### src/rtl/fft_pkg.sv
// rtl/fft_pkg.sv - shared FFT sizing defaults and bit-reversal helper
package fft_pkg;

  localparam int FFT_N  = 3;
  localparam int FFT_DW = 16;
  localparam int REV_W  = 16;

  // Reverses the low n bits of v; callers truncate the result to n bits.
  function automatic logic [REV_W-1:0] rev_bit(input logic [REV_W-1:0] v, input int n);
    logic [REV_W-1:0] r;
    r = '0;
    for (int i = 0; i < REV_W; i++) begin
      if (i < n) r[i] = v[n-1-i];
    end
    return r;
  endfunction

endpackage

### src/rtl/fft_reorder_ram.sv
// rtl/fft_reorder_ram.sv - two-bank frame store, sync write and async read
module fft_reorder_ram
  import fft_pkg::*;
#(
  parameter int N = FFT_N,
  parameter int W = 2 * FFT_DW
) (
  input  logic         clk,
  input  logic         wr_en,
  input  logic         wr_bank,
  input  logic [N-1:0] wr_addr,
  input  logic [W-1:0] wr_data,
  input  logic         rd_bank,
  input  logic [N-1:0] rd_addr,
  output logic [W-1:0] rd_data
);

  // Bank select forms the address MSB so both banks share one array.
  logic [W-1:0] mem [2**(N+1)];

  always_ff @(posedge clk) begin
    if (wr_en) mem[{wr_bank, wr_addr}] <= wr_data;
  end

  assign rd_data = mem[{rd_bank, rd_addr}];

endmodule

### src/rtl/fft_bitrev_reorder.sv
// rtl/fft_bitrev_reorder.sv - ping-pong reorder of bit-reversed FFT frames
module fft_bitrev_reorder
  import fft_pkg::*;
#(
  parameter int N  = FFT_N,
  parameter int DW = FFT_DW
) (
  input  logic          clk,
  input  logic          rst_n,
  input  logic          in_valid,
  output logic          in_ready,
  input  logic [DW-1:0] in_re,
  input  logic [DW-1:0] in_im,
  output logic          out_valid,
  input  logic          out_ready,
  output logic [DW-1:0] out_re,
  output logic [DW-1:0] out_im,
  output logic [N-1:0]  out_idx,
  output logic          out_last
);

  localparam logic [N-1:0] LAST_IDX = '1;

  logic          wr_bank;
  logic          rd_bank;
  logic [N-1:0]  wr_cnt;
  logic [N-1:0]  rd_cnt;
  logic [1:0]    bank_full;
  logic          accept;
  logic          load;
  logic [N-1:0]  wr_addr;
  logic [2*DW-1:0] rd_data;

  assign in_ready = !bank_full[wr_bank];
  assign accept   = in_valid && in_ready;
  assign load     = bank_full[rd_bank] && (!out_valid || out_ready);
  assign wr_addr  = N'(rev_bit(REV_W'(wr_cnt), N));

  fft_reorder_ram #(
    .N (N),
    .W (2 * DW)
  ) u_ram (
    .clk     (clk),
    .wr_en   (accept),
    .wr_bank (wr_bank),
    .wr_addr (wr_addr),
    .wr_data ({in_re, in_im}),
    .rd_bank (rd_bank),
    .rd_addr (rd_cnt),
    .rd_data (rd_data)
  );

  // A bank being written is never full and a bank being read always is,
  // so the set and clear below always target different bits.
  always_ff @(posedge clk) begin
    if (!rst_n) begin
      wr_bank   <= 1'b0;
      rd_bank   <= 1'b0;
      wr_cnt    <= '0;
      rd_cnt    <= '0;
      bank_full <= 2'b00;
      out_valid <= 1'b0;
      out_re    <= '0;
      out_im    <= '0;
      out_idx   <= '0;
      out_last  <= 1'b0;
    end else begin
      if (accept) begin
        wr_cnt <= wr_cnt + N'(1);
        if (wr_cnt == LAST_IDX) begin
          bank_full[wr_bank] <= 1'b1;
          wr_bank            <= ~wr_bank;
        end
      end

      if (load) begin
        out_re    <= rd_data[2*DW-1:DW];
        out_im    <= rd_data[DW-1:0];
        out_idx   <= rd_cnt;
        out_last  <= (rd_cnt == LAST_IDX);
        out_valid <= 1'b1;
        rd_cnt    <= rd_cnt + N'(1);
        if (rd_cnt == LAST_IDX) begin
          bank_full[rd_bank] <= 1'b0;
          rd_bank            <= ~rd_bank;
        end
      end else if (out_ready) begin
        out_valid <= 1'b0;
      end
    end
  end

endmodule

### config.mk
export PLATFORM = asap7
export DESIGN_NAME = fft_bitrev_reorder
export DESIGN_NICKNAME = d
export VERILOG_FILES = /design/src/rtl/fft_pkg.sv /design/src/rtl/fft_reorder_ram.sv /design/src/rtl/fft_bitrev_reorder.sv
export SDC_FILE = /design/constraint.sdc
export NUM_CORES = 1
export LEC_CHECK = 0
export ABC_AREA = 1
export BUFFER_PORTS_ARGS = -buffer_cell BUFx2_ASAP7_75t_R
export CAP_MARGIN = 30
export CORE_MARGIN = 1
export CORE_UTILIZATION = 55
export CORNER = TC
export CTS_CLUSTER_SIZE = 14
export DETAILED_ROUTE_END_ITERATION = 16
export GPL_ROUTABILITY_DRIVEN = 0
export PLACE_DENSITY = 0.74
export SETUP_SLACK_MARGIN = 30.0
export SKIP_LAST_GASP = 1
export SYNTH_ARGS = -nofsm -noshare
export SYNTH_HDL_FRONTEND = slang
export SYNTH_HIERARCHICAL = 1
export SYNTH_MINIMUM_KEEP_SIZE = 0
export SYNTH_SLANG_ARGS = --single-unit
### constraint.sdc
# times in ps, capacitances in fF
create_clock -name clk -period 935 [get_ports clk]
set_input_delay 0 -clock clk [delete_from_list [all_inputs] [get_ports clk]]
set_output_delay 0 -clock clk [all_outputs]
set_load 1 [all_outputs]
==> results.md, run 1 <==
* Status: finished, violations left
* Failing checks: max-slew violations
* Critical Path Fanout Max at 42
* IR drop worst, VDD at 3.061 mV
* Slew Limit Fails at 34
* Clock root buffer: BUFx8
* Final Hold Vio Count at 0
* Core Util, Final at between 50% and 60%
* Worst reg2reg path depth at 8
* Share of cells above drive strength 1 at 29.64%
* Drt drc at 0
* Global route overflow at 0
* PD cells at approximately 4000 nW/um^2
* Data required, critical path at 1017 ps
* Worst setup slack after layout at between 400 and 500 ps
* CP endpoint kind: flip-flop
* DR vias/cell at ~8
* First-pass GRT wire length at 12980 um
* CP startpoint kind: flip-flop
* Starting density of the core at around 55%
* Syn nets at a little over 3000
* Largest net degree at the start of global routing at 125
* TNS Setup at 0 ps
* # diodes at 0
* Number of fillers in the final layout at 3611
* Total number of vias at 25950
* Slew margin rel. at -3.608%
* I/O pins at 74
* Drt first pass iters at 3
* Port-buffer cells at 73
* Worst hold stages at 5
* Period utilization at 56.49%
* Design area at approximately 420 um^2
* Max clock buf depth at 3
* Die area at approximately 830 um^2
* WL/cell at 2.497 um
* RR Startpoint: wr_bank
* TritonCTS Buffers at 45
* Setup violators final at 0
* Critical path class: reg2reg
* Later-pin clock latency in the skew report at slightly above 100 ps
* Max Cap Viol at 0
* Fmax at ~1900 MHz
* Detailed Place HPWL at 4698 um
* Register-to-register setup slack at 407 ps
* Total GRT Usage at a little under an eighth
* Worst hold slack at 4.776 ps
* H-tree levels at 2
* Final layout net count at 3104
* R2r endpoint: u_ram/mem[13][18]
* RSZ-0062 raised after global routing: no
* Final Critical Period at 528.1 ps
* CTS tree: built
* Area Growth Syn to Fin at 6.014%
* Die Wd at 28.89 um
* Gate Count Post-Synth at 2987
* Crit path DAT at 611 ps
* Rows at 99
* Initial DRC Count at between 300 and 400
* Worst Skew at 10.46 ps
* Seq/Total Area, Yosys at 41.00%
* Least-Margin Pin Slew at 331.5 ps
* Type of the tightest min-delay check: in2reg
* Vias in the first global route at 24610
* Core Area at 717.4 um^2
* Cell Area, Synth at between 300 and 400 um^2
* DP Area at 393.7 um^2
* Worst-path clk slew at 13 ps
* Chip height at 28.89 um
* HP Start: in_im[4]
* Pre-CTS WS at between 400 and 500 ps
* Clk sinks at 559
* Synth Register Bits at about 560
* Hold Path End: u_ram/mem[15][4]
* YS warnings at 33
* Mean post-synth cell area at 0.1331 um^2
* Leak Pwr at 423.1 nW
* Routed wire length at 8284 um
* Post-route ant nets at 0
* Yosys cell types at 27
where the power goes:
part / internal (mW) / total, mW / switching, mW / leakage (nW)
Combinational: 0.130 / 0.237 / 0.107 / 280
Sequential: 0.818 / 0.865 / 0.0466 / 121
Clock: 0.315 / 0.576 / 0.261 / 22.5
Total: 1.26 / 1.68 / 0.415 / 423
layout by cell type, fill, tap and decap left out, types with 14 or more instances in the layout:
cell type	count
NOR2x1	123
NAND2x1	721
BUFx16f	46
NAND2x2	14
AO21x1	99
BUFx2	248
AOI21x1	368
AND3x1	29
AND2x2	64
DFFHQNx1	559
INVx1	92
OAI21x1	135
OA21x2	474
BUFx3	28
AOI211x1	34
synthesized netlist by cell type (all sizes together):
library cell	number	area (um^2)
NAND2	735	65.11
DFFHQN	559	163.0
OA21	474	48.38
AOI21	368	42.92
BUF	254	22.60
OAI21	135	15.75
NOR2	127	11.34
INV	105	4.855
AO21	99	8.661
AND2	64	5.599
AOI211	34	5.949
AND3	31	2.945
AO31	2	0.4666
routing by layer:
layer	GRT usage, %	routed length (um)	share of wire (%)	up-vias
M1	-	-	-	9943
M2	28.09	3224	39	14700
M3	26.13	4264	51	1171
M4	1.841	637	7.7	139
M5	1.698	158	1.9	0
M6	0	0	0	0
M7	0	0	0	-
per-stage QoR:
| step | total power, mW | cells |
|---|---|---|
| 2_1_floorplan | 1.085 | 2987 |
| 3_3_place_gp | 1.104 | 3086 |
| 3_5_place_dp | 1.107 | 3094 |
| 4_1_cts | 1.681 | 3317 |
| 5_1_grt | 1.718 | 3318 |
| 6_report | 1.678 | 3318 |
state kept, by name (all words and copies together) (netlist names):
signal     cells
u_ram/mem    512
out_im        16
out_re        16
out_idx        3
rd_cnt         3
wr_cnt         3
bank_full      2
out_last       1
out_valid      1
rd_bank        1
wr_bank        1
how the worst max path moves through the flow:
| stage | startpoint | to | slack, ps | depth (start not counted) |
|---|---|---|---|---|
| after detailed placement | rd_cnt[0] | out_re[10] | 403 | 10 |
| after global routing | rd_cnt[0] | out_re[1] | 360 | 10 |
| final | wr_bank | u_ram/mem[13][18] | 407 | 8 |
| after global placement | rd_cnt[0] | out_re[10] | 418 | 10 |
| after floorplan | wr_bank | u_ram/mem[1][10] | 613 | 10 |
| after CTS | rd_cnt[0] | out_re[10] | 393 | 10 |
cells by family after synthesis:
family                 after synthesis  synth area share, %
DFF                                559                41.00
AOI/OAI and AO/OA                 1112                30.72
and+or+nand+nor                    957                21.38
buffers and inverters              359                6.905
critical path, cell delays in order (launching register included):
cell	delay [ps]
DFFHQNx1	87
INVx4	28
NAND2x1	25
AOI21x1	37
AND3x4	64
NAND2x2	72
BUFx3	79
OA21x2	48
BUFx2	19
cell type report:
cell class / count / area [um^2] / share of cell area [%]
timing repair buffer: 288 / 24.33 / 5.773
clock buffer: 46 / 13.78 / 3.269
tap: 248 / 7.232 / 1.716
sequential: 559 / 163.0 / 38.67
inverter: 105 / 5.118 / 1.214
multi-input combinational: 2069 / 207.1 / 49.14
clock inverter: 3 / 0.9040 / 0.2145
what timing repair did:
item | in CTS | in global routing
setup buffers | 0 | 0
resized for setup | 0 | 0
hold buffers | 174 | 0
setup endpoints to repair | 0 | 0
hold endpoints to repair | 533 | 0
Note: power is estimated with default switching activity, not from simulation.
==> inputs of run 2 (changes only) <==
==> constraint.sdc (replaced) <==
# times in ps, capacitances in fF
create_clock -name clk -period 550 [get_ports clk]
set_input_delay 0 -clock clk [delete_from_list [all_inputs] [get_ports clk]]
set_output_delay 0 -clock clk [all_outputs]
set_load 1 [all_outputs]
==> run 2 against run 1 <==
Net effect:
- final cell count increased by 0.30%
- sequential share of layout area about the same
- the run now ends clean
- clock-buffer cell count increased by 2
- maximum frequency increased by 14%
- register-to-register slack got worse by 320 ps
- first-iteration DRC count increased by 23%
- worst setup slack got worse by 320 ps
- flip-flop and latch count unchanged
- critical endpoint is now u_ram/mem[12][19]
- total power increased by 71%
==> results.md, run 2 (same netlist as run 1, synthesis figures left out) <==
* Period utilization at 84.37% (+28 points)
* Register-to-register setup slack at 86 ps (-321 ps)
* Area Growth Syn to Fin at 6.102% (about the same)
* Register Area at 163.0 um^2 (unchanged)
* CTS resizes at 0 (unchanged)
* Clock root buffer: BUFx8
* Dpl cells at 3113 (+0.61%)
* CP endpoint kind: flip-flop
* Data required, critical path at 629 ps (-388 ps)
* Initial DRC Count at 474 (+23%)
* First-pass GRT wire length at 12870 um (-0.83%)
* RR Startpoint: wr_bank
* Vias in the first global route at 24180 (-1.8%)
* Slew margin rel. at 24.52% (+28 points)
* Top reg by flops: u_ram/mem
* Drt drc at 0 (unchanged)
* Worst-path clk slew at 13 ps (about the same)
* Critical Path Source: wr_bank
* Largest net degree at the start of global routing at 87 (-30%)
* Max clock buf depth at 3 (unchanged)
* Routed wl M3 at 4227 um (-0.87%)
* Number of fillers in the final layout at 3588 (-0.64%)
* Drt first pass iters at 4 (+1)
* Total number of vias at 25880 (-0.29%)
* Seq pwr share at 51.3% (-0.2 points)
* Worst reg2reg path depth at 9 (+1)
* Least-Margin Pin Slew at 241.5 ps (-90.02 ps)
* Die Wd at 28.89 um (unchanged)
* Slowest-stage cell, CP: DFFHQNx1
* Critical Path End: u_ram/mem[12][19]
* TNS Setup at 0 ps (unchanged)
* H-tree levels at 2 (unchanged)
* WL/cell at 2.479 um (-0.70%)
* Post-CTS Setup Inserts at 0 (unchanged)
* Internal power at 2.172 mW (+72%)
* Worst Skew at 10.25 ps (-0.2070 ps)
* Leading registers by flop count: u_ram/mem (512), out_im (16), out_re (16)
* Starting density of the core at 55.42% (unchanged)
* Clock share of power at 34.4% (about the same)
* Post-route ant nets at 0 (unchanged)
* IR drop worst, VDD at 3.752 mV (+23%)
* DP Area at 395.2 um^2 (+0.38%)
* Setup violators final at 0 (unchanged)
* DR vias/cell at 7.775 (-0.58%)
* Final Hold Vio Count at 0 (unchanged)
* Crit-path cells: INVx4, NAND2x1, AOI21x1, AND3x1, NAND2x2, BUFx6f, NAND2x1, OA21x2, BUFx2
* DR WL M4 at 625 um (-1.9%)
* Multi-input logic area at 207.1 um^2 (unchanged)
* WL M2 at 3243 um (+0.59%)
* RSZ-0062 raised after global routing: no
* Crit path DAT at 543 ps (-67 ps)
* CTS tree: built
* Psw at 696.1 uW (+68%)
* # diodes at 0 (unchanged)
* WP buf/inv at 3 (unchanged)
* Design area at 421.8 um^2 (about the same)
* Chip height at 28.89 um (unchanged)
* Most common cell after layout, fill and taps aside: NAND2x1
* Highest-count cells in the layout ignoring fill and taps: NAND2x1, DFFHQNx1, OA21x2, AOI21x1, BUFx2
* Finished Layout Cells at 3328 (+0.30%)
* Total Power at 2.868 mW (+71%)
* Max reg flops at 512 (unchanged)
* TritonCTS Buffers at 45 (unchanged)
* Critical path class: reg2reg
* Worst path max stage delay at 84 ps (-2 ps)
* Leak Pwr at 424.0 nW (+0.22%)
* CP Depth at 9 (+1)
* Die area at 834.4 um^2 (unchanged)
* Port-buffer cells at 73 (unchanged)
* Later-pin clock latency in the skew report at 99 ps (-2 ps)
* PD cells at 6800 nW/um^2 (+71%)
* Combinational group share of total power at 14.3% (+0.2 points)
* Critical Path Fanout Max at 22 (-48%)
* Clk sinks at 559 (unchanged)
* Slew Limit Fails at 0 (-100%)
* Type of the tightest min-delay check: in2reg
* Fmax at 2155 MHz (+14%)
* Sw Ratio at 24.27% (-0.47 points)
* R2r endpoint: u_ram/mem[12][19]
* Final layout net count at 3114 (+0.32%)
* Routed wire length at 8251 um (-0.40%)
* Total GRT Usage at 11.85% (-0.10 points)
* Detailed Place HPWL at 4804 um (+2.3%)
* Worst hold slack at 5.817 ps (+1.040 ps)
* Rows at 99 (unchanged)
* Hold Buf Count CTS at 165 (-5.2%)
* Core Area at 717.4 um^2 (unchanged)
* Critical path's most frequent cell: NAND2x1
* Status: complete, no violations
* Max Cap Viol at 0 (unchanged)
* Share of cells above drive strength 1 at 29.87% (+0.23 points)
* Cell family with most CP delay: simple AND/OR/NAND/NOR gates
* HP Start: in_im[2]
* CP startpoint kind: flip-flop
* Global route overflow at 0 (unchanged)
* I/O pins at 74 (unchanged)
* Final Critical Period at 464.0 ps (-64.12 ps)
-- run 2: changes by cell type in the layout (fill, tap and decap cells not counted), sizes merged --
| cell | previous run | this run |
|---|---|---|
| BUF | 334 | 346 |
| CKINVDC | 2 | 0 |
-- run 2: layout make-up --
| class | instances | area share, % |
|---|---|---|
| clock inverter | 1 | 0.03456 |
| sequential | 559 | 38.64 |
| multi-input combinational | 2069 | 49.10 |
| inverter | 105 | 1.213 |
| clock buffer | 48 | 3.418 |
| timing repair buffer | 298 | 5.879 |
| tap | 248 | 1.714 |
-- run 2: layer usage --
metal,part of all wire [%],GRT usage [%]
M7,0,0
M6,0,0
M3,51,25.66
M2,39,28.24
M5,1.9,1.789
M4,7.6,1.605
-- run 2: worst min-delay path by stage --
stage                             endpoint  slack [ps]  cells past startpoint
after floorplan            u_ram/mem[0][0]          11                      1
after global placement        bank_full[0]          35                      3
after detailed placement      bank_full[0]          36                      3
after CTS                  u_ram/mem[1][5]        0.08                      5
after global routing       u_ram/mem[2][6]           1                      5
final                     u_ram/mem[14][2]           6                      5
-- run 2: worst register-to-register path, delay by kind of cell (launching register included) --
family / cells / stage delay [ps]
AO/OA/AOI/OAI: 2 / 68
buffers and inverters: 3 / 122
flip-flops: 1 / 84
AND/OR/NAND/NOR: 4 / 173
-- run 2: power groups by stage --
stage / registers, mW / logic, mW / clock network (mW)
after global routing: 1.48 / 0.429 / 1.03
after global placement: 1.50 / 0.376 / 0
after floorplan: 1.49 / 0.350 / 0
after detailed placement: 1.50 / 0.381 / 0
after CTS: 1.47 / 0.409 / 0.991
final: 1.47 / 0.410 / 0.987
-- run 2: per-stage QoR --
step | utilization [%] | setup WS [ps]
after floorplan | - | 228.2
after global placement | 55.09 | 124.2
after detailed placement | 55.09 | 117.1
after CTS | 58.79 | 102.8
after global routing | 58.80 | 74.49
final | 58.80 | 85.97
